This design was run with modified .lib files in place of the original ASAP7 PDK's. Gate delays, capacitances and power were changed (see the excerpt below), so these are not the results of the original ASAP7. The PDK's .lef, .gds and wire RC files are unchanged.

## src/rtl/instruction_sequencer.sv

```systemverilog
`default_nettype none
// +----------------------------------------------------------------------------+
// | instruction_sequencer : fetch/issue controller feeding instruction_decoder  |
// | Rev 1.0 - initial release                                                   |
// +----------------------------------------------------------------------------+
module instruction_sequencer #(
  parameter int ADDR_WIDTH     = 8,
  parameter int START_ADDR     = 0,
  parameter int TIMEOUT_CYCLES = 64
) (
  input  logic                  clk,
  input  logic                  reset_n,
  input  logic                  start,
  input  logic [15:0]           prog_len,
  input  logic                  halt,
  output logic [ADDR_WIDTH-1:0] mem_addr,
  output logic                  mem_rd,
  input  logic [31:0]           mem_data,
  input  logic                  mem_valid,
  output logic [31:0]           dec_data,
  output logic                  dec_dir,
  input  logic                  dec_ack,
  input  logic [31:0]           res_data,
  input  logic                  res_dor,
  output logic                  res_ack,
  output logic [ADDR_WIDTH-1:0] pc,
  output logic [15:0]           retired,
  output logic [31:0]           last_result,
  output logic                  busy,
  output logic                  done,
  output logic                  error
);

  localparam logic [ADDR_WIDTH-1:0] START_PC = ADDR_WIDTH'(START_ADDR);
  localparam int                    TW       = $clog2(TIMEOUT_CYCLES);
  localparam logic [TW-1:0]         T_LAST   = TW'(TIMEOUT_CYCLES - 1);

  typedef enum logic [2:0] {
    IDLE        = 3'd0,
    FETCH       = 3'd1,
    SEND        = 3'd2,
    WAIT_RESULT = 3'd3,
    ACK_RESULT  = 3'd4,
    NEXT        = 3'd5,
    DONE        = 3'd6,
    ERROR       = 3'd7
  } state_t;

  state_t        state, state_n;
  logic [15:0]   len;
  logic          halt_lat;
  logic [TW-1:0] timer;
  logic          load_run, take_instr, sent, capture, timeout, advance;

  always_ff @(posedge clk or negedge reset_n) begin
    if (!reset_n) state <= IDLE;
    else          state <= state_n;
  end

  always_comb begin
    state_n    = state;
    load_run   = 1'b0;
    take_instr = 1'b0;
    sent       = 1'b0;
    capture    = 1'b0;
    timeout    = 1'b0;
    advance    = 1'b0;
    case (state)
      IDLE, ERROR: if (start) begin
        load_run = 1'b1;
        state_n  = (prog_len == 16'd0) ? DONE : FETCH;
      end
      FETCH: if (mem_valid) begin
        take_instr = 1'b1;
        state_n    = SEND;
      end
      SEND: if (dec_ack) begin
        sent    = 1'b1;
        state_n = WAIT_RESULT;
      end
      // A result arriving on the expiry cycle still counts as success.
      WAIT_RESULT: if (res_dor) begin
        capture = 1'b1;
        state_n = ACK_RESULT;
      end else if (timer == T_LAST) begin
        timeout = 1'b1;
        state_n = ERROR;
      end
      ACK_RESULT: if (!res_dor) state_n = NEXT;
      NEXT: if (retired == len || halt_lat) begin
        state_n = DONE;
      end else begin
        advance = 1'b1;
        state_n = FETCH;
      end
      DONE:    state_n = IDLE;
      default: state_n = IDLE;
    endcase
  end

  always_ff @(posedge clk or negedge reset_n) begin
    if (!reset_n) begin
      pc          <= START_PC;
      retired     <= 16'd0;
      len         <= 16'd0;
      halt_lat    <= 1'b0;
      timer       <= '0;
      dec_data    <= 32'd0;
      dec_dir     <= 1'b0;
      res_ack     <= 1'b0;
      last_result <= 32'd0;
      error       <= 1'b0;
    end else begin
      if (load_run) begin
        pc       <= START_PC;
        retired  <= 16'd0;
        len      <= prog_len;
        halt_lat <= 1'b0;
        error    <= 1'b0;
      end else if (busy && halt) begin
        halt_lat <= 1'b1;
      end
      if (take_instr) begin
        dec_data <= mem_data;
        dec_dir  <= 1'b1;
      end
      if (sent) begin
        dec_dir <= 1'b0;
        timer   <= '0;
      end else if (state == WAIT_RESULT) begin
        timer <= timer + 1'b1;
      end
      if (capture) begin
        last_result <= res_data;
        retired     <= retired + 16'd1;
      end
      res_ack <= capture;
      if (timeout) error <= 1'b1;
      if (advance) pc <= pc + 1'b1;
    end
  end

  assign mem_addr = pc;
  assign mem_rd   = (state == FETCH);
  assign busy     = (state != IDLE) && (state != ERROR);
  assign done     = (state == DONE);

endmodule
`default_nettype wire

```

## config.mk

```make
export PLATFORM = asap7
export DESIGN_NAME = instruction_sequencer
export DESIGN_NICKNAME = d
export VERILOG_FILES = /design/src/rtl/instruction_sequencer.sv
export SDC_FILE = /design/constraint.sdc
export NUM_CORES = 1
export LEC_CHECK = 0
export BC_NLDM_LIB_FILES = /design/modified/asap7sc7p5t_AO_RVT_FF_nldm_211120.lib /design/modified/asap7sc7p5t_INVBUF_RVT_FF_nldm_220122.lib /design/modified/asap7sc7p5t_OA_RVT_FF_nldm_211120.lib /design/modified/asap7sc7p5t_SIMPLE_RVT_FF_nldm_211120.lib /design/modified/asap7sc7p5t_SEQ_RVT_FF_nldm_220123.lib
export BUFFER_PORTS_ARGS = -buffer_cell BUFx2_ASAP7_75t_R
export CORE_MARGIN = 1
export CORE_UTILIZATION = 54
export CORNER = BC
export DETAILED_ROUTE_END_ITERATION = 10
export PLACE_DENSITY = 0.84
export SYNTH_ARGS = -nofsm -noshare
export SYNTH_HDL_FRONTEND = slang
export SYNTH_SLANG_ARGS = --single-unit
```

## constraint.sdc

```tcl
# times in ps, capacitances in fF
create_clock -name clk -period 290 [get_ports clk]
set_clock_uncertainty 20 [all_clocks]
set_input_delay 14.5 -clock clk [delete_from_list [all_inputs] [get_ports clk]]
set_output_delay 14.5 -clock clk [all_outputs]
set_load 2 [all_outputs]
```

## asap7_excerpts/config.mk

```make
# From asap7/config.mk (excerpt)
# A value set with ?= is a default, which the design's own settings replace.
export DONT_USE_CELLS          = *x1p*_ASAP7* *xp*_ASAP7*
export DONT_USE_CELLS          += SDF* ICG*
export IO_PLACER_H             ?= M4
export IO_PLACER_V             ?= M5
export MIN_ROUTING_LAYER       ?= M2
export MIN_CLK_ROUTING_LAYER   ?= M4
export MAX_ROUTING_LAYER       ?= M7
```

## asap7_excerpts/tech.lef

```lef
# From asap7/lef/asap7_tech_1x_201209.lef (excerpt)
LAYER M2
  TYPE ROUTING ;
  DIRECTION HORIZONTAL ;
  WIDTH 0.018 ;
  PITCH 0.045 0.036 ;
END M2
LAYER M3
  TYPE ROUTING ;
  DIRECTION VERTICAL ;
  PITCH 0.036 ;
  WIDTH 0.018 ;
END M3
LAYER M4
  TYPE ROUTING ;
  DIRECTION HORIZONTAL ;
  PITCH 0.048 ;
  WIDTH 0.024 ;
END M4
LAYER M5
  TYPE ROUTING ;
  DIRECTION VERTICAL ;
  PITCH 0.048 ;
  WIDTH 0.024 ;
END M5
LAYER M6
  TYPE ROUTING ;
  DIRECTION HORIZONTAL ;
  PITCH 0.064 ;
  WIDTH 0.032 ;
END M6
LAYER M7
  TYPE ROUTING ;
  DIRECTION VERTICAL ;
  PITCH 0.064 ;
  WIDTH 0.032 ;
  TYPE ROUTING ;
  DIRECTION VERTICAL ;
END M7
# From asap7/lef/asap7sc7p5t_28_R_1x_220121a.lef (excerpt)
SITE asap7sc7p5t
  CLASS CORE ;
  SIZE 0.054 BY 0.270 ;
END asap7sc7p5t
```

## asap7_excerpts/setRC.tcl

```tcl
# From asap7/setRC.tcl (excerpt)
# Resistance in kohm and capacitance in fF, per um of wire. Final timing uses extracted values instead.
set_layer_rc -layer M2 -resistance 4.62311E-02 -capacitance 1.84542E-01
set_layer_rc -layer M3 -resistance 3.63251E-02 -capacitance 1.53955E-01
set_layer_rc -layer M4 -resistance 2.03083E-02 -capacitance 1.89434E-01
set_layer_rc -layer M5 -resistance 1.93005E-02 -capacitance 1.71593E-01
set_layer_rc -layer M6 -resistance 1.18619E-02 -capacitance 1.76146E-01
set_layer_rc -layer M7 -resistance 1.25311E-02 -capacitance 1.47030E-01
set_wire_rc -signal -resistance 3.23151E-02 -capacitance 1.73323E-01
set_wire_rc -clock -resistance 5.13971E-02 -capacitance 1.44549E-01
```

## asap7_excerpts/modified/cells.lib

```liberty
/* modified .lib: these are not the original PDK's values */
/* Excerpt of the modified library that the flow read. It holds, for a selection of cell families,
   the type with the most instances after synthesis of the first run. Some cells of the worst setup
   path after synthesis of the first run are included. Delay tables are given for some arcs of that
   path, cut to the rows and columns near its slews and loads. Further tables are examples, with
   their first few index points only. Units and nominal conditions, the same in each file, are given
   once. Other cells, attributes and tables are omitted. */
/* /design/modified/asap7sc7p5t_AO_RVT_FF_nldm_211120.lib (modified) */
library (asap7sc7p5t_AO_RVT_FF_nldm_211120) {
  delay_model : table_lookup;
  capacitive_load_unit (1,ff);
  leakage_power_unit : "1pW";
  time_unit : "1ps";
  voltage_unit : "1V";
  nom_voltage : 0.77;
  lu_table_template (delay_template_7x7_x1) {
    variable_1 : input_net_transition;
    variable_2 : total_output_net_capacitance;
  }
  power_lut_template (power_template_7x7_x1) {
    variable_1 : input_transition_time;
    variable_2 : total_output_net_capacitance;
  }
  cell (AO21x1_ASAP7_75t_R) {
    area : 0.08748;
    leakage_power () {
      value : 69.7128;
    }
    pin (Y) {
      direction : output;
      function : "(A1 * A2) + (B)";
      internal_power () {
        related_pin : "B";
        when : "(!A1 * !A2)";
        rise_power (power_template_7x7_x1) {
          index_1 ("5, 10, 20");
          index_2 ("0.72, 1.44, 2.88");
          values ( \
            "0.0809659, 0.084775, 0.0880782", \
            "0.0770783, 0.0802126, 0.0836316", \
            "0.074802, 0.0776432, 0.0812539" \
          );
        }
      }
    }
    pin (A1) {
      direction : input;
      capacitance : 0.620008;
      rise_capacitance : 0.620008;
      fall_capacitance : 0.611597;
    }
    pin (A2) {
      direction : input;
      capacitance : 0.634173;
      rise_capacitance : 0.634173;
      fall_capacitance : 0.634001;
    }
    pin (B) {
      direction : input;
      capacitance : 0.634463;
      rise_capacitance : 0.626818;
      fall_capacitance : 0.634463;
    }
  }
  cell (AO21x2_ASAP7_75t_R) {
    area : 0.10206;
    pin (Y) {
      direction : output;
      function : "(A1 * A2) + (B)";
      timing () {
        related_pin : "A2";
        timing_sense : positive_unate;
        timing_type : combinational;
        cell_rise (delay_template_7x7_x1) {
          index_1 ("10, 20, 40");
          index_2 ("1.44, 2.88");
          values ( \
            "19.8908, 22.8833", \
            "23.0135, 26.0377", \
            "27.5297, 30.6024" \
          );
        }
      }
    }
    pin (A1) {
      direction : input;
      capacitance : 0.619635;
      rise_capacitance : 0.619635;
      fall_capacitance : 0.612907;
    }
    pin (A2) {
      direction : input;
      capacitance : 0.635558;
      rise_capacitance : 0.635482;
      fall_capacitance : 0.635558;
    }
    pin (B) {
      direction : input;
      capacitance : 0.635811;
      rise_capacitance : 0.628616;
      fall_capacitance : 0.635811;
    }
  }
}
/* /design/modified/asap7sc7p5t_INVBUF_RVT_FF_nldm_220122.lib (modified) */
library (asap7sc7p5t_INVBUF_RVT_FF_nldm_211120) {
  lu_table_template (delay_template_7x7_x1) {
    variable_1 : input_net_transition;
    variable_2 : total_output_net_capacitance;
  }
  cell (BUFx2_ASAP7_75t_R) {
    area : 0.0729;
    leakage_power () {
      value : 46.0987;
    }
    pin (Y) {
      direction : output;
      function : "A";
    }
    pin (A) {
      direction : input;
      capacitance : 0.461634;
      rise_capacitance : 0.461634;
      fall_capacitance : 0.461365;
    }
  }
  cell (BUFx6f_ASAP7_75t_R) {
    area : 0.1458;
    pin (Y) {
      direction : output;
      function : "A";
      timing () {
        related_pin : "A";
        timing_sense : positive_unate;
        timing_type : combinational;
        cell_fall (delay_template_7x7_x1) {
          index_1 ("10, 20, 40");
          index_2 ("2.88, 5.76, 11.52");
          values ( \
            "21.2505, 23.8247, 28.2146", \
            "26.1406, 28.7547, 33.0641", \
            "33.159, 35.9181, 40.4273" \
          );
        }
      }
    }
    pin (A) {
      direction : input;
      capacitance : 1.06653;
      rise_capacitance : 1.06653;
      fall_capacitance : 1.0637;
    }
  }
  cell (INVx1_ASAP7_75t_R) {
    area : 0.04374;
    leakage_power () {
      value : 15.9819;
    }
    pin (Y) {
      direction : output;
      function : "!A";
      timing () {
        related_pin : "A";
        timing_sense : negative_unate;
        timing_type : combinational;
        cell_rise (delay_template_7x7_x1) {
          index_1 ("10, 20");
          index_2 ("0.72, 1.44, 2.88");
          values ( \
            "6.81146, 9.03558, 12.9658", \
            "8.94693, 11.9012, 16.5565" \
          );
        }
      }
    }
    pin (A) {
      direction : input;
      capacitance : 0.581159;
      rise_capacitance : 0.581126;
      fall_capacitance : 0.581159;
    }
  }
}
/* /design/modified/asap7sc7p5t_OA_RVT_FF_nldm_211120.lib (modified) */
library (asap7sc7p5t_OA_RVT_FF_nldm_211120) {
  lu_table_template (delay_template_7x7_x1) {
    variable_1 : input_net_transition;
    variable_2 : total_output_net_capacitance;
  }
  cell (OA21x2_ASAP7_75t_R) {
    area : 0.10206;
    leakage_power () {
      value : 66.3001;
    }
    pin (Y) {
      direction : output;
      function : "(A1 * B) + (A2 * B)";
      timing () {
        related_pin : "A1";
        timing_sense : positive_unate;
        timing_type : combinational;
        cell_rise (delay_template_7x7_x1) {
          index_1 ("5, 10, 20");
          index_2 ("1.44, 2.88, 5.76");
          values ( \
            "19.0939, 22.1833, 27.4751", \
            "20.8781, 23.9682, 29.2559", \
            "24.2987, 27.357, 32.6339" \
          );
        }
      }
    }
    pin (A1) {
      direction : input;
      capacitance : 0.451401;
      rise_capacitance : 0.445388;
      fall_capacitance : 0.451401;
    }
    pin (A2) {
      direction : input;
      capacitance : 0.473398;
      rise_capacitance : 0.473398;
      fall_capacitance : 0.473347;
    }
    pin (B) {
      direction : input;
      capacitance : 0.464514;
      rise_capacitance : 0.464514;
      fall_capacitance : 0.459354;
    }
  }
}
/* /design/modified/asap7sc7p5t_SIMPLE_RVT_FF_nldm_211120.lib (modified) */
library (asap7sc7p5t_SIMPLE_RVT_FF_nldm_250407) {
  lu_table_template (delay_template_7x7) {
    variable_1 : input_net_transition;
    variable_2 : total_output_net_capacitance;
  }
  power_lut_template (power_template_7x7) {
    variable_1 : input_transition_time;
    variable_2 : total_output_net_capacitance;
  }
  cell (AND2x2_ASAP7_75t_R) {
    area : 0.08748;
    cell_leakage_power : 82.2506;
    leakage_power () {
      value : 82.2506;
    }
    pin (Y) {
      direction : output;
      function : "(A * B)";
      timing () {
        related_pin : "A";
        timing_sense : positive_unate;
        timing_type : combinational;
        cell_rise (delay_template_7x7) {
          index_1 ("5, 10, 20");
          index_2 ("1.44, 2.88, 5.76");
          values ( \
            "12.754, 14.9379, 18.7051", \
            "13.6053, 15.7871, 19.5493", \
            "15.1246, 17.318, 21.0913" \
          );
        }
      }
    }
    pin (A) {
      direction : input;
      capacitance : 0.41849;
      rise_capacitance : 0.41849;
      fall_capacitance : 0.410135;
    }
    pin (B) {
      direction : input;
      capacitance : 0.426988;
      rise_capacitance : 0.426343;
      fall_capacitance : 0.426988;
    }
  }
  cell (NAND2x1_ASAP7_75t_R) {
    area : 0.08748;
    cell_leakage_power : 43.8137;
    leakage_power () {
      value : 43.8137;
    }
    pin (Y) {
      direction : output;
      function : "(!A) + (!B)";
      timing () {
        related_pin : "A";
        timing_sense : negative_unate;
        timing_type : combinational;
        cell_rise (delay_template_7x7) {
          index_1 ("5, 10, 20");
          index_2 ("0.72, 1.44, 2.88");
          values ( \
            "6.66925, 8.39119, 11.7384", \
            "8.07882, 9.81105, 13.181", \
            "10.5731, 12.6342, 16.137" \
          );
        }
      }
    }
    pin (A) {
      direction : input;
      capacitance : 0.712127;
      rise_capacitance : 0.712127;
      fall_capacitance : 0.689905;
    }
    pin (B) {
      direction : input;
      capacitance : 0.713163;
      rise_capacitance : 0.7121;
      fall_capacitance : 0.713163;
    }
  }
  cell (NOR2x1_ASAP7_75t_R) {
    area : 0.08748;
    cell_leakage_power : 29.8174;
    leakage_power () {
      value : 29.8174;
    }
    pin (Y) {
      direction : output;
      function : "(!A * !B)";
      timing () {
        related_pin : "A";
        timing_sense : negative_unate;
        timing_type : combinational;
        cell_rise (delay_template_7x7) {
          index_1 ("5, 10");
          index_2 ("0.72, 1.44, 2.88");
          values ( \
            "8.16867, 10.443, 14.8912", \
            "9.63594, 11.9828, 16.4533" \
          );
        }
      }
      internal_power () {
        related_pin : "B";
        rise_power (power_template_7x7) {
          index_1 ("5, 10, 20");
          index_2 ("0.72, 1.44, 2.88");
          values ( \
            "0.460394, 0.471034, 0.479591", \
            "0.448564, 0.457388, 0.469016", \
            "0.446474, 0.450951, 0.458367" \
          );
        }
      }
    }
    pin (A) {
      direction : input;
      capacitance : 0.729925;
      rise_capacitance : 0.705343;
      fall_capacitance : 0.729925;
    }
    pin (B) {
      direction : input;
      capacitance : 0.739807;
      rise_capacitance : 0.739807;
      fall_capacitance : 0.738494;
    }
  }
  cell (OR4x1_ASAP7_75t_R) {
    area : 0.10206;
    cell_leakage_power : 37.5596;
    leakage_power () {
      value : 37.5596;
    }
    pin (Y) {
      direction : output;
      function : "(A) + (B) + (C) + (D)";
      timing () {
        related_pin : "C";
        timing_sense : positive_unate;
        timing_type : combinational;
        cell_fall (delay_template_7x7) {
          index_1 ("5, 10, 20, 40");
          index_2 ("1.44, 2.88, 5.76");
          values ( \
            "29.567, 34.5537, 42.9493", \
            "30.4999, 35.4922, 43.8897", \
            "32.3691, 37.3617, 45.7622", \
            "35.6376, 40.6928, 49.1826" \
          );
        }
      }
      timing () {
        related_pin : "D";
        timing_sense : positive_unate;
        timing_type : combinational;
        cell_fall (delay_template_7x7) {
          index_1 ("20, 40");
          index_2 ("0.72, 1.44");
          values ( \
            "29.4453, 32.5018", \
            "31.9645, 35.0859" \
          );
        }
      }
    }
    pin (A) {
      direction : input;
      capacitance : 0.610945;
      rise_capacitance : 0.610945;
      fall_capacitance : 0.609503;
    }
    pin (B) {
      direction : input;
      capacitance : 0.57069;
      rise_capacitance : 0.559994;
      fall_capacitance : 0.57069;
    }
    pin (C) {
      direction : input;
      capacitance : 0.569471;
      rise_capacitance : 0.557689;
      fall_capacitance : 0.569471;
    }
    pin (D) {
      direction : input;
      capacitance : 0.586312;
      rise_capacitance : 0.573503;
      fall_capacitance : 0.586312;
    }
  }
  cell (OR5x1_ASAP7_75t_R) {
    area : 0.11664;
    pin (Y) {
      direction : output;
      function : "(A) + (B) + (C) + (D) + (E)";
      timing () {
        related_pin : "E";
        timing_sense : positive_unate;
        timing_type : combinational;
        cell_fall (delay_template_7x7) {
          index_1 ("10, 20");
          index_2 ("1.44, 2.88, 5.76");
          values ( \
            "37.6418, 43.114, 52.1182", \
            "39.1861, 44.6507, 53.6414" \
          );
        }
      }
    }
    pin (A) {
      direction : input;
      capacitance : 0.527626;
      rise_capacitance : 0.527626;
      fall_capacitance : 0.525855;
    }
    pin (B) {
      direction : input;
      capacitance : 0.485905;
      rise_capacitance : 0.475308;
      fall_capacitance : 0.485905;
    }
    pin (C) {
      direction : input;
      capacitance : 0.484041;
      rise_capacitance : 0.47293;
      fall_capacitance : 0.484041;
    }
    pin (D) {
      direction : input;
      capacitance : 0.484418;
      rise_capacitance : 0.472445;
      fall_capacitance : 0.484418;
    }
    pin (E) {
      direction : input;
      capacitance : 0.522334;
      rise_capacitance : 0.509597;
      fall_capacitance : 0.522334;
    }
  }
  cell (TIEHIx1_ASAP7_75t_R) {
    area : 0.04374;
    cell_leakage_power : 0.778361;
    leakage_power () {
      value : 0.778361;
    }
    pin (H) {
      direction : output;
      function : "1";
    }
  }
  cell (XOR2x2_ASAP7_75t_R) {
    area : 0.16038;
    cell_leakage_power : 121.444;
    leakage_power () {
      value : 121.444;
    }
    pin (Y) {
      direction : output;
      function : "(A * !B) + (!A * B)";
      timing () {
        related_pin : "A";
        timing_sense : non_unate;
        timing_type : combinational;
        cell_rise (delay_template_7x7) {
          index_1 ("5, 10, 20");
          index_2 ("1.44, 2.88, 5.76");
          values ( \
            "34.9716, 38.8856, 45.5483", \
            "37.1931, 41.1133, 47.7746", \
            "41.0565, 44.98, 51.6455" \
          );
        }
      }
    }
    pin (A) {
      direction : input;
      capacitance : 0.756828;
      rise_capacitance : 0.698226;
      fall_capacitance : 0.756828;
    }
    pin (B) {
      direction : input;
      capacitance : 0.822122;
      rise_capacitance : 0.822122;
      fall_capacitance : 0.817152;
    }
  }
}
/* /design/modified/asap7sc7p5t_SEQ_RVT_FF_nldm_220123.lib (modified) */
library (asap7sc7p5t_SEQ_RVT_FF_nldm_220123) {
  lu_table_template (delay_template_7x7) {
    variable_1 : input_net_transition;
    variable_2 : total_output_net_capacitance;
  }
  power_lut_template (passive_power_template_7x1) {
    variable_1 : input_transition_time;
  }
  cell (DFFASRHQNx1_ASAP7_75t_R) {
    area : 0.37908;
    leakage_power () {
      value : 108.682;
    }
    pin (QN) {
      direction : output;
      function : "IQN";
      timing () {
        related_pin : "CLK";
        timing_sense : non_unate;
        timing_type : rising_edge;
        cell_fall (delay_template_7x7) {
          index_1 ("5, 10");
          index_2 ("0.72, 1.44, 2.88");
          values ( \
            "32.5049, 35.9922, 41.6134", \
            "33.8686, 37.3603, 42.9821" \
          );
        }
      }
    }
    pin (CLK) {
      direction : input;
      capacitance : 0.49812;
      rise_capacitance : 0.49812;
      fall_capacitance : 0.497928;
      internal_power () {
        when : "(!D * !RESETN * !SETN * !QN)";
        rise_power (passive_power_template_7x1) {
          index_1 ("5, 10, 20");
          values ( \
            "0.16725, 0.16483, 0.162486" \
          );
        }
      }
    }
    pin (D) {
      direction : input;
      capacitance : 0.617195;
      rise_capacitance : 0.617195;
      fall_capacitance : 0.614306;
    }
    pin (RESETN) {
      direction : input;
      capacitance : 0.79488;
      rise_capacitance : 0.79488;
      fall_capacitance : 0.7923;
    }
    pin (SETN) {
      direction : input;
      capacitance : 1.15282;
      rise_capacitance : 1.15049;
      fall_capacitance : 1.15282;
    }
    ff (IQN,IQNN) {
      clear : "!SETN";
      clocked_on : "CLK";
      next_state : "!D";
      preset : "!RESETN";
    }
  }
}
```

The following results are with the modified .lib, not the original.
Yosys cells after proc, flatten, opt, wreduce, memory -nomap -nowiden
Index checks and enable logic that the tools add are counted.
- register bits after elaboration: 117
- output and inout port bits: 102
- $add $sub $neg: 3
- eq/ne operators: 15
- reduce and logical (&&, ||, !) cells: 14
- muxes and demuxes: 34
- operator list (operator ; count):
    2-to-1 mux 16 bit ; 2
    2-to-1 mux 3 bit ; 8
    case mux 3 bit (7 select lines) ; 1
    2-to-1 mux 1 bit ; 19
    adder 16 x 1 -> 16 bit, second input constant ; 1
    == test 16 bit ; 1
    logical NOT 16 bit ; 1
    2-to-1 mux 8 bit ; 2
    == test 3 bit, second input constant ; 4
    2-to-1 mux 6 bit ; 2
    nonzero test 2 bit ; 6
    adder 8 x 1 -> 8 bit, second input constant ; 1
    adder 6 x 1 -> 6 bit, second input constant ; 1
    == test 3 x 2 -> 1 bit, second input constant ; 2
    == test 6 bit, second input constant ; 1
    inequality test 2 bit, second input constant ; 3
    inequality test 3 bit, second input constant ; 2
    AND reduction 5 bit ; 1
    == test 3 x 1 -> 1 bit, second input constant ; 1
    logical NOT 3 bit ; 1
    nonzero test 3 bit ; 1
    logical AND 1 bit ; 2
    inequality test 2 x 1 -> 1 bit, second input constant ; 1
    OR reduction 2 bit ; 1
    logical OR 1 bit ; 1

Longest topological paths before layout
Gate-level depths: netlist of the first run.
- depth after elaboration: 5
- mapped depth: 9
- gate-level depth less buffers: 7

Worst setup path after synthesis of the first run
OpenSTA, ideal clock, no wires.
- path type: flip-flop to flip-flop
- from: register retired[2]
- to: register retired[15]
- cell stages (with the launch flop): 8
- arrival: 233.1 ps
- period minus slack after synthesis: 266.2 ps
- path slack: 23.8 ps
- library setup time: 13.1 ps
- cells stage by stage: DFFASRHQNx1 > BUFx6f > OR4x1 > OR5x1 > OR4x1 > OR4x1 > INVx1 > AO21x2
- cells in the longest elaborated chain, start to end: 2
- ends and longest elaborated chain (item ; line ; source):
    from (decl) ; 27 ; output logic [15:0] retired,
    from (signal assigned) ; 135 ; retired <= retired + 16'd1;
    adder 16 x 1 -> 16 bit ; 135 ;
    2-to-1 mux 16 bit ; 133 ; if (capture) begin
Every way passes these cells.
A chain may end at the register's enable or synchronous reset.

Worst setup path after layout of the first run
- from: register state[1]
- to: register last_result[3]
- cells in the longest elaborated chain, start to end: 2
- ends and longest elaborated chain (item ; line ; source):
    from (decl) ; 49 ; state_t state, state_n;
    from (signal assigned) ; 57 ; else state <= state_n;
    == test 3 x 2 -> 1 bit ; 68 ; case (state)
    2-to-1 mux 1 bit ; 68 ;
    to (signal assigned) ; 134 ; last_result <= res_data;
    to (decl) ; 28 ; output logic [31:0] last_result,
Every way passes these cells.

Use of the excerpt's cells after synthesis of the first run
- instances and area (cell ; count ; area of all instances (µm²)):
    DFFASRHQNx1 ; 117 ; 44.352
    INVx1 ; 99 ; 4.330
    AO21x1 ; 96 ; 8.398
    NOR2x1 ; 62 ; 5.424
    AND2x2 ; 45 ; 3.937
    BUFx2 ; 19 ; 1.385
    XOR2x2 ; 17 ; 2.726
    OR4x1 ; 16 ; 1.633
    OA21x2 ; 14 ; 1.429
    NAND2x1 ; 9 ; 0.787
    BUFx6f ; 5 ; 0.729
    OR5x1 ; 4 ; 0.467
    AO21x2 ; 2 ; 0.204
    TIEHIx1 ; 1 ; 0.044
    types not in the excerpt (18) ; 83 ; 8.938
    total ; 589 ; 84.783

Cell delays on the worst setup path before layout of the first run
OpenSTA, ideal clock, no wires.
- path type: flip-flop to flip-flop
- clock arrival at the launching flip-flop: 0.0 ps
- arc by arc (cell ; pins ; edge in and out ; slew at the input (ps) ; load capacitance (fF) ; cell delay (ps)):
    DFFASRHQNx1 ; CLK to QN ; rise to fall ; 0.0 ; 1.06 ; 32.8
    BUFx6f ; A to Y ; fall to fall ; 14.8 ; 4.26 ; 24.8
    OR4x1 ; C to Y ; fall to fall ; 11.5 ; 2.14 ; 33.2
    OR5x1 ; E to Y ; fall to fall ; 18.3 ; 2.83 ; 44.2
    OR4x1 ; C to Y ; fall to fall ; 23.8 ; 2.76 ; 37.6
    OR4x1 ; D to Y ; fall to fall ; 21.5 ; 1.05 ; 31.0
    INVx1 ; A to Y ; fall to rise ; 12.6 ; 1.59 ; 10.2
    AO21x2 ; A2 to Y ; rise to rise ; 13.2 ; 0.62 ; 19.2
- arrival: 233.1 ps
- required time: 256.9 ps
- path slack: 23.8 ps

The following results are with the modified .lib, not the original.
==> metrics.md, run 1 <==
| Metric | Value |
|---|---|
| Status | finished, final reports clean |
| Max Slew Vio Count | 0 |
| HP Class | input port to flop |
| Fin util | 0.880 |
| Design area | 136 um^2 |
| Initial Util | 0.547 |
| Setup TNS | 0 ps |
| Post-layout min period | about 290 ps |
| Root buf cell | BUFx4 |
| Vert. Die Dim | ~15 um |
| Post-Synthesis Cell Area | about 85 um^2 |
| CTS Buf Count | 17 |
| Slowest cell on crit path | DFFASRHQNx1 |
| Syn Inst Count | 589 |
| Core Region | between 150 and 200 um^2 |
| Arr. time, crit path | 359 ps |
| Static Leak | 42.8 nW |
| Postcts setup bufs | 0 |
| Routed WL per cell | 2.12 um |
| Die Wd | 14.5 um |
| Setup CP Type | flop to flop |
| DP HPWL | between 1000 and 1500 um |
| Period utilization | 0.997 |
| Buf+Inv Stages, Crit Path | 3 |
| Max-cap violation count | 0 |
| Area growth syn-to-layout | 60.7% |
| Largest net degree at the start of global routing | 41 |
| Largest delay contributor family on the critical path | buffers and inverters |
| Synth Area per Inst | approximately 0.14 um^2 |
| Hold Vio Cnt, Final | 0 |
| Clock transition at the registers of the reported paths | approximately 19 ps |
| Routability cong. | around 0.56 |
| Peak VDD IR | about 5.7 mV |
| Most common cell after layout, fill and taps aside | BUFx2 |
| Pre-Repair DR Iteration Count | 4 |
| CTS Sinks | 117 |
| Warning count from the yosys run | 1 |
| H-tree depth | 4 |
| Nets@finish | 1,331 |
| DP Cell Count | 964 |
| Clk buf depth | 2 |
| TritonCTS clock tree | built |
| Crit path required time | 360 ps |
| Die area | 211 um^2 |
| Post-Route WL | 2870 um |
| Max Freq | 3460 MHz |
| FILL cells | a little under 500 |
| Share of cells above drive strength 1 | 0.545 |
| Relative slew slack | 0.413 |
| Final Total Pwr | approximately 2.5 mW |
| CP startpoint kind | flop |
| Final setup margin | between 0.8 and 0.9 ps |
| Post-synthesis cell type count | 32 |
| IO Pins | approximately 190 |
| Post-route ant nets | 0 |
| Via/cell ratio | 6.42 |
| Register area share after synthesis | 0.523 |
| Input/output buffers | around 190 |
| GRT Util Overall | 0.131 |
| # setup viols final | 0 |
| Num rows | 46 |
| Global-route wire length before repair | 3500 um |
| Final instance count without filler cells | 1,349 |
| Global route overflow | 0 |
| Crit-path cells | NOR2x1, NAND2x1, OR2x2, INVx1, BUFx3, AND2x2, BUFx2, AO21x1 |
| Pwr dens | 18,300 nW/um^2 |
| Crit Path Max Fanout | 20 |
| Via count | between 8,000 and 9,000 |
| Final Hold Slack | between 0.7 and 0.8 ps |
| Crit. End Element | flop |
| Placed cell area | 105 um^2 |
| CP peak stage delay | roughly 61 ps |
| N_diodes | 0 |
| Most frequent cells in the layout | 540 x BUFx2, 117 x DFFASRHQNx1, 117 x TIEHIx1, 99 x INVx1, 96 x AO21x1 |
| Vias in the first global route | 7,261 |
| Initial drt markers | 278 |
| Setup WS pre-CTS | 14.2 ps |
| Worst slew pin tran | ~190 ps |
| # DRC | 0 |
| #FFs+latches synth | between 100 and 150 |
| Worst skew pair latency | 97 ps |
[cell type report]
class,instances,area [um^2],share of cell area
multi-input combinational,333,32.6,0.239
clock buffer,23,4.90,0.0360
sequential,117,44.4,0.325
inverter,100,4.39,0.0322
tap,92,2.68,0.0197
clock inverter,9,0.831,0.00610
tie,117,5.12,0.0376
timing repair buffer,558,41.4,0.304
[cell usage after synthesis (all sizes together)]
master     instances  area [um^2]
DFFASRHQN        117         44.4
INV              100         4.39
AO21              98         8.60
NOR2              63         5.57
AND2              45         3.94
BUF               38         3.48
XOR2              19         3.08
OR3               16         1.57
OR4               16         1.63
OA21              14         1.43
AND3              13         1.14
OAI21             13         1.52
NAND2              9        0.787
OR2                6        0.525
AO221              4        0.583
OR5                4        0.467
AND4               3        0.306
OA211              3        0.350
AO32               2        0.233
AOI21              2        0.233
AOI211             1        0.175
NAND3              1        0.160
OA31               1        0.219
TIEHI              1       0.0437
[final timing paths]
kind	start	to	slack, ps	cells past startpoint
worst max register to register	state[1]	last_result[3]	0.9	8
worst min-delay path	mem_valid	state[0]	0.8	7
max in group asynchronous	reset_n	dec_data[16]	144	6
min in group asynchronous	reset_n	dec_data[25]	25	6
worst max-delay path	state[1]	last_result[3]	0.9	8
worst min register to register	retired[10]	retired[10]	24	1
[cells by family after synthesis]
| family | after synthesis | share of synthesized area |
|---|---|---|
| simple gates | 176 | 0.190 |
| compound gates | 138 | 0.157 |
| flops | 117 | 0.523 |
| buf+inv | 138 | 0.0929 |
| other cells | 1 | 0.000516 |
| xor+xnor | 19 | 0.0363 |
[power by group]
| part | total [mW] | leakage (nW) | switching [mW] | internal [mW] |
|---|---|---|---|---|
| registers | 0.639 | 7.44 | 0.182 | 0.457 |
| logic | 1.31 | 32.5 | 0.742 | 0.571 |
| clock network | 0.547 | 2.81 | 0.275 | 0.272 |
| total | 2.50 | 42.8 | 1.20 | 1.30 |
[per-layer routing]
| layer | vias up | wire length, um | track usage |
|---|---|---|---|
| M5 | 4 | 159 | 0.0546 |
| M7 | - | 10 | 0 |
| M6 | 4 | 0 | 0 |
| M2 | 4444 | 764 | 0.251 |
| M4 | 182 | 368 | 0.0392 |
| M3 | 961 | 1560 | 0.290 |
| M1 | 3063 | - | - |
[registers in the layout, indices dropped and copies added (netlist names)]
| register | count |
|---|---|
| dec_data | 32 |
| last_result | 32 |
| len | 16 |
| retired | 16 |
| mem_addr | 8 |
| timer | 6 |
| state | 3 |
| dec_dir | 1 |
| error | 1 |
| halt_lat | 1 |
| res_ack | 1 |
[repair_timing]
item / in CTS / in global routing
setup endpoints to repair: 0 / 5
hold endpoints to repair: 233 / 219
resized for setup: 0 / 1
hold buffers: 201 / 152
[worst min-delay path: stages]
cell and delay, ps:
BUFx2 17, BUFx2 23, OR3x1 23, AOI21x1 10
OR4x1 21, NAND2x1 6, OA21x2 14
Power figures use the tool's default switching activity.
==> inputs of run 2 (changes only) <==
--- a/config.mk
+++ b/config.mk
@@ -5,10 +5,11 @@
 export SDC_FILE = /design/constraint.sdc
 export NUM_CORES = 1
 export LEC_CHECK = 0
+export ABC_AREA = 1
 export BC_NLDM_LIB_FILES = /design/modified/asap7sc7p5t_AO_RVT_FF_nldm_211120.lib /design/modified/asap7sc7p5t_INVBUF_RVT_FF_nldm_220122.lib /design/modified/asap7sc7p5t_OA_RVT_FF_nldm_211120.lib /design/modified/asap7sc7p5t_SIMPLE_RVT_FF_nldm_211120.lib /design/modified/asap7sc7p5t_SEQ_RVT_FF_nldm_220123.lib
 export BUFFER_PORTS_ARGS = -buffer_cell BUFx2_ASAP7_75t_R
 export CORE_MARGIN = 1
-export CORE_UTILIZATION = 54
+export CORE_UTILIZATION = 55
 export CORNER = BC
 export DETAILED_ROUTE_END_ITERATION = 10
 export PLACE_DENSITY = 0.84
The following results are with the modified .lib, not the original.
==> run 2 against run 1 <==
- global-route usage is essentially flat
- power shrank 3.7%
- non-clock buffer count shrank 13
- largest cell class unchanged
- synthesized area grew 13%
- worst hold slack gained 2.2 ps
==> metrics.md, run 2 <==
| Metric | Value |
|---|---|
| Status | finished, final reports clean |
| Top cells by area, synth | DFFASRHQNx1 46%, NAND2x1 11%, AND3x1 7.9% |
| Unrepaired setup endpoints after global routing | false |
| Max-cap violation count | 0 |
| #FFs+latches synth | 117 |
| Post-synthesis compound-gate area fraction | 0.111 |
| Root buf cell | BUFx4 |
| Register area share after synthesis | 0.462 |
| Crit Path Max Fanout | 34 |
| Post-synthesis adder-cell area fraction | 0 |
| CTS Buf Count | 17 |
| DP HPWL | 1460 um |
| Area growth syn-to-layout | 52.2% |
| Worst slew pin tran | 151 ps |
| Post-Route WL | 2890 um |
| Most common cell after layout, fill and taps aside | BUFx2 |
| Most frequent cells in the layout | 532 x BUFx2, 140 x INVx1, 118 x NAND2x1, 117 x DFFASRHQNx1, 117 x TIEHIx1 |
| N_diodes | 0 |
| Post-Synthesis Cell Area | 96.0 um^2 |
| Worst r2r path cells | 8 |
| Core Region | approximately 170 um^2 |
| Largest net degree at the start of global routing | 41 |
| FF-to-FF Start | state[0] |
| Static Leak | 46.4 nW |
| Wire length on M4 | 383 um |
| Syn Inst Count | 720 |
| Num rows | 48 |
| Most common cell in the netlist | INVx1 |
| Vert. Die Dim | between 15 and 20 um |
| M3 wire len | 1540 um |
| Die area | around 230 um^2 |
| Initial drt markers | 225 |
| CP peak stage delay | 47 ps |
| Clk buf depth | 2 |
| Slowest cell on crit path | DFFASRHQNx1 |
| Input/output buffers | 188 |
| CP startpoint | state[1] |
| R2R Setup Slk | around 14 ps |
| Uppermost layer routed | M5 |
| Period utilization | 0.962 |
| Via count | about 9,000 |
| # setup viols final | 0 |
| Global-route wire length before repair | 3850 um |
| Post-route ant nets | 0 |
| Predominant post-synthesis flop cell | DFFASRHQNx1 |
| HP Class | input port to asynchronous set/reset pin |
| # DRC | 0 |
| Setup CP Type | flop to output pin |
| Initial Util | 0.562 |
| Setup TNS | 0 ps |
| Vias in the first global route | 7,981 |
| Crit path required time | roughly 260 ps |
| Final Total Pwr | 2.41 mW |
| TritonCTS clock tree | built |
| Pwr dens | between 15,000 and 20,000 nW/um^2 |
| Arr. time, crit path | 245 ps |
| Simple-gate portion of the synthesized area | 0.292 |
| WL M2 | 787 um |
| Routability cong. | roughly 0.56 |
| Via/cell ratio | 6.19 |
| H-tree depth | 4 |
| Warning count from the yosys run | 1 |
| Routed WL per cell | between 1.5 and 2 um |
| Share of cells above drive strength 1 | 0.472 |
| Peak VDD IR | about 5.2 mV |
| Crit-path cells | INVx1, OR3x2, INVx5, BUFx4f |
| Global route overflow | 0 |
| Pre-Repair DR Iteration Count | 4 |
| Crit. End Element | output pin |
| GRT Util Overall | 0.130 |
| Worst skew pair latency | 95 ps |
| IO Pins | between 150 and 200 |
| Post-synthesis xor/xnor area fraction | 0.0134 |
| Synth area leader | DFFASRHQNx1 |
| CP startpoint kind | flop |
| Max Slew Vio Count | 0 |
| Most frequent cells after synthesis | 140 x INVx1, 118 x NAND2x1, 117 x DFFASRHQNx1, 87 x AND3x1, 71 x AO21x1 |
| Synth Area per Inst | 0.133 um^2 |
| Combinational family with the most area after synthesis | simple AND/OR/NAND/NOR gates |
| Nets@finish | 1,451 |
| Yosys top cell area share | 0.462 |
| Max Freq | 3580 MHz |
| Hold Vio Cnt, Final | 0 |
| Biggest regs | dec_data x32, last_result x32 |
| Post-layout min period | 279 ps |
| Largest delay contributor family on the critical path | buffers and inverters |
| Clock transition at the registers of the reported paths | 19 ps |
| Relative slew slack | 0.528 |
| CTS Sinks | approximately 120 |
| RR Endpoint | len[12] |
| Die Wd | 15.2 um |
| Buf+Inv Stages, Crit Path | 3 |
| Post-synthesis cell type count | 34 |
| Post-synthesis async set-or-reset flop share | 1.00 |
-- run 2: cell count changes in the layout (fill, tap and decap cells not counted), sizes merged, moves of 14 or more --
cell	change
OR4	-16
OR3	-14
NAND2	+113
NOR2	-31
INV	+57
NAND3	+29
AND2	-39
AND3	+79
-- run 2: metal layers --
| metal | vias to the layer above | GRT usage |
|---|---|---|
| M1 | 3388 | - |
| M3 | 839 | 0.275 |
| M6 | 0 | 0 |
| M2 | 4713 | 0.267 |
| M5 | 0 | 0.0461 |
| M4 | 174 | 0.0505 |
| M7 | - | 0 |
-- run 2: kinds of logic after synthesis --
logic type             count (synthesis)
AND/OR/NAND/NOR                      286
buffers and inverters                197
XOR/XNOR                               8
AO/OA/AOI/OAI                        111
flip-flops                           117
other                                  1
-- run 2: through the flow --
stage                     utilization  hold slack, ps  std cells  area (um^2)  setup slack (ps)
after floorplan                     -           -20.5        836          101              92.9
after global placement          0.669            16.8       1091          114              54.6
after detailed placement        0.669            18.2       1091          114              50.7
after CTS                       0.802           -71.0       1350          137              1.22
after global routing            0.855            2.50       1473          146             0.799
final                           0.855            3.00       1473          146              10.9
-- run 2: where the power goes --
part | leakage (nW) | switching [mW] | total (mW) | internal, mW
sequential | 7.31 | 0.109 | 0.531 | 0.422
combinational | 36.3 | 0.806 | 1.34 | 0.533
clock | 2.73 | 0.273 | 0.537 | 0.264
-- run 2: worst max-delay path by stage --
stage | slack, ps | end | cells after the start
floorplan | 93 | retired[12] | 7
global placement | 55 | retired[13] | 8
detailed placement | 51 | retired[13] | 8
CTS | 1 | mem_rd | 4
global route | 0.8 | mem_rd | 4
finish | 11 | mem_rd | 4
-- run 2: what timing repair did --
| action | CTS | global route |
|---|---|---|
| hold endpoints to repair | 232 | 92 |
| pin swaps | 0 | 1 |
| setup buffers | 2 | 4 |
| gates resized for setup | 0 | 4 |
| endpoints found under the setup margin | 2 | 14 |
| hold buffers | 226 | 120 |
-- run 2: cell type report --
type | instances | area (um^2)
inverter | 161 | 7.44
clock buffer | 24 | 4.83
fill | 621 | 24.7
sequential | 117 | 44.4
tap | 96 | 2.80
multi-input combinational | 405 | 40.0
timing repair buffer | 545 | 40.2
tie | 117 | 5.12
clock inverter | 8 | 1.39
-- run 2: worst min-delay path, stage by stage --
cell,delay [ps]
BUFx2,15
BUFx2,19
BUFx2,19
BUFx4,32
BUFx6f,35
==> inputs of run 3 (changes only) <==
--- a/config.mk
+++ b/config.mk
@@ -5,13 +5,14 @@
 export SDC_FILE = /design/constraint.sdc
 export NUM_CORES = 1
 export LEC_CHECK = 0
-export ABC_AREA = 1
+export ABC_AREA = 0
 export BC_NLDM_LIB_FILES = /design/modified/asap7sc7p5t_AO_RVT_FF_nldm_211120.lib /design/modified/asap7sc7p5t_INVBUF_RVT_FF_nldm_220122.lib /design/modified/asap7sc7p5t_OA_RVT_FF_nldm_211120.lib /design/modified/asap7sc7p5t_SIMPLE_RVT_FF_nldm_211120.lib /design/modified/asap7sc7p5t_SEQ_RVT_FF_nldm_220123.lib
 export BUFFER_PORTS_ARGS = -buffer_cell BUFx2_ASAP7_75t_R
 export CORE_MARGIN = 1
-export CORE_UTILIZATION = 55
+export CORE_UTILIZATION = 54
 export CORNER = BC
 export DETAILED_ROUTE_END_ITERATION = 10
+export GPL_TIMING_DRIVEN = 0
 export PLACE_DENSITY = 0.84
 export SYNTH_ARGS = -nofsm -noshare
 export SYNTH_HDL_FRONTEND = slang
The following results are with the modified .lib, not the original.
==> run 3 against run 2 <==
- the flow now finishes with violations (hold timing)
- register-to-register slack worse by 9.8 ps
- via count is 1.5% lower
- sequential cell count stayed put
- setup slack worse by 9.3 ps
- maximum frequency is 3.2% lower
- sequential power is 17% higher
- clock power is 4% lower
- cell count is 6.6% lower
- cell area is 5.2% lower
- worst hold slack worse by 4.8 ps
- die area is 8.8% lower
- critical path depth is 1 higher
==> metrics.md, run 3 (synthesis gave the netlist of run 1 again) <==
| Metric | Value |
|---|---|
| Status | complete, but fails checks |
| Failing checks | hold timing |
| # DRC | 0 |
| Routability cong. | approximately 0.57 |
| Max Freq | 3470 MHz |
| Vert. Die Dim | 14.5 um |
| Largest net degree at the start of global routing | 49 |
| # setup viols final | 0 |
| Global route overflow | 0 |
| DP HPWL | 1340 um |
| Root buf cell | BUFx4 |
| Core Region | 155 um^2 |
| CTS Buf Count | 17 |
| Post-route ant nets | 0 |
| H-tree depth | 4 |
| Worst Hold Launch | prog_len[6] |
| Initial drt markers | 298 |
| Share of cells above drive strength 1 | 0.554 |
| CP peak stage delay | 42 ps |
| GRT Util Overall | 0.132 |
| Pre-Repair DR Iteration Count | 4 |
| Worst min-delay path endpoint | len[6] |
| TritonCTS clock tree | built |
| Via count | 8,975 |
| Slowest cell on crit path | DFFASRHQNx1 |
| Final Hold Slack | -1.78 ps |
| Wire length on M4 | 400 um |
| Die area | 211 um^2 |
| Routed WL per cell | roughly 2.2 um |
| Nets@finish | 1,358 |
| Post-Route WL | about 3000 um |
| WL M2 | 795 um |
| FF-to-FF Start | state[0] |
| Area growth syn-to-layout | 63.4% |
| Num rows | 46 |
| Worst r2r path cells | 9 |
| Setup CP Type | flop to output pin |
| Peak VDD IR | around 5.3 mV |
| CP startpoint kind | flop |
| Global-route wire length before repair | 3540 um |
| Most frequent cells in the layout | 557 x BUFx2, 117 x DFFASRHQNx1, 117 x TIEHIx1, 99 x INVx1, 96 x AO21x1 |
| HP Class | input port to flop |
| Fin util | 0.894 |
| Arr. time, crit path | 254 ps |
| Clk buf depth | 2 |
| Relative slew slack | 0.555 |
| Worst skew pair latency | 100 ps |
| Most common cell after layout, fill and taps aside | BUFx2 |
| Vias in the first global route | 7,275 |
| Biggest regs | dec_data x32, last_result x32 |
| RR Endpoint | dec_data[1] |
| Pwr dens | 17,600 nW/um^2 |
| Crit. End Element | output pin |
| Die Wd | 14.5 um |
| Static Leak | 43.9 nW |
| Worst slew pin tran | 142 ps |
| R2R Setup Slk | roughly 4.1 ps |
| CTS Sinks | between 100 and 150 |
| IO Pins | 189 |
| Crit Path Max Fanout | 8 |
| Initial Util | 0.547 |
| Max Slew Vio Count | 0 |
| Clock transition at the registers of the reported paths | 19 ps |
| Input/output buffers | 188 |
| Via/cell ratio | 6.52 |
| Crit-path cells | BUFx6f, INVx1, AND3x1, BUFx3, BUFx2 |
| Crit path required time | around 260 ps |
| Setup TNS | 0 ps |
| Hold depth | 6 |
| Post-layout min period | 288 ps |
| Hold Vio Cnt, Final | 2 |
| N_diodes | 0 |
| Max-cap violation count | 0 |
| M3 wire len | between 1500 and 2000 um |
| Period utilization | 0.994 |
==> run 3: cell type report <==
cell class / instances / area, um^2
timing repair buffer: 548 / 40.6
tie: 117 / 5.12
sequential: 117 / 44.4
inverter: 100 / 4.39
clock inverter: 7 / 0.569
clock buffer: 25 / 4.75
tap: 92 / 2.68
fill: 465 / 16.4
multi-input combinational: 333 / 32.5
buffer: 37 / 3.54
==> run 3: critical path: cells and delay by family (launching register included) <==
family                 cells  cell delay [ps]
flip-flops                 1               42
buffers and inverters      4               94
AND/OR/NAND/NOR            1               18
==> run 3: routing by layer <==
metal	up-vias	share of wire	GRT usage
M2	4646	0.26	0.261
M5	5	0.063	0.0511
M6	3	0.0013	0
M7	-	0.00099	0
M1	3118	-	-
M3	1008	0.54	0.291
M4	195	0.13	0.0409
==> run 3: worst max-delay path by stage <==
stage                from               to  slack (ps)
3_3_place_gp     state[1]  last_result[18]           9
3_5_place_dp     state[1]  last_result[18]           9
5_1_grt          state[0]           mem_rd          -5
2_1_floorplan  retired[2]      retired[15]          24
4_1_cts          state[0]             busy           1
6_report         state[0]           mem_rd           2
==> run 3: power by group <==
group	leakage, nW	switching [mW]	internal [mW]
registers	7.44	0.166	0.457
clock network	2.57	0.264	0.255
logic	33.8	0.756	0.545
total	43.9	1.19	1.26
==> run 3: repair_timing <==
action                                  4_1_cts  5_1_grt
hold buffers                                206      146
gates cloned                                  0        1
setup buffers                                 0        5
pin swaps                                     0        2
endpoints found under the hold margin       234       76
resized for setup                             1        6
endpoints found under the setup margin        2       15
==> run 3: metrics by stage <==
| stage | worst slack (ps) | cell area, um^2 | instances | hold slack [ps] | power (mW) |
|---|---|---|---|---|---|
| 2_1_floorplan | 23.8 | 89.9 | 705 | -20.5 | 1.44 |
| 6_report | 1.62 | 138 | 1376 | -1.78 | 2.44 |
| 3_3_place_gp | 9.40 | 106 | 985 | 15.5 | 1.70 |
| 3_5_place_dp | 8.76 | 107 | 987 | 15.3 | 1.71 |
| 5_1_grt | -4.96 | 138 | 1376 | -2.30 | 2.51 |
| 4_1_cts | 1.06 | 127 | 1224 | -39.7 | 2.28 |
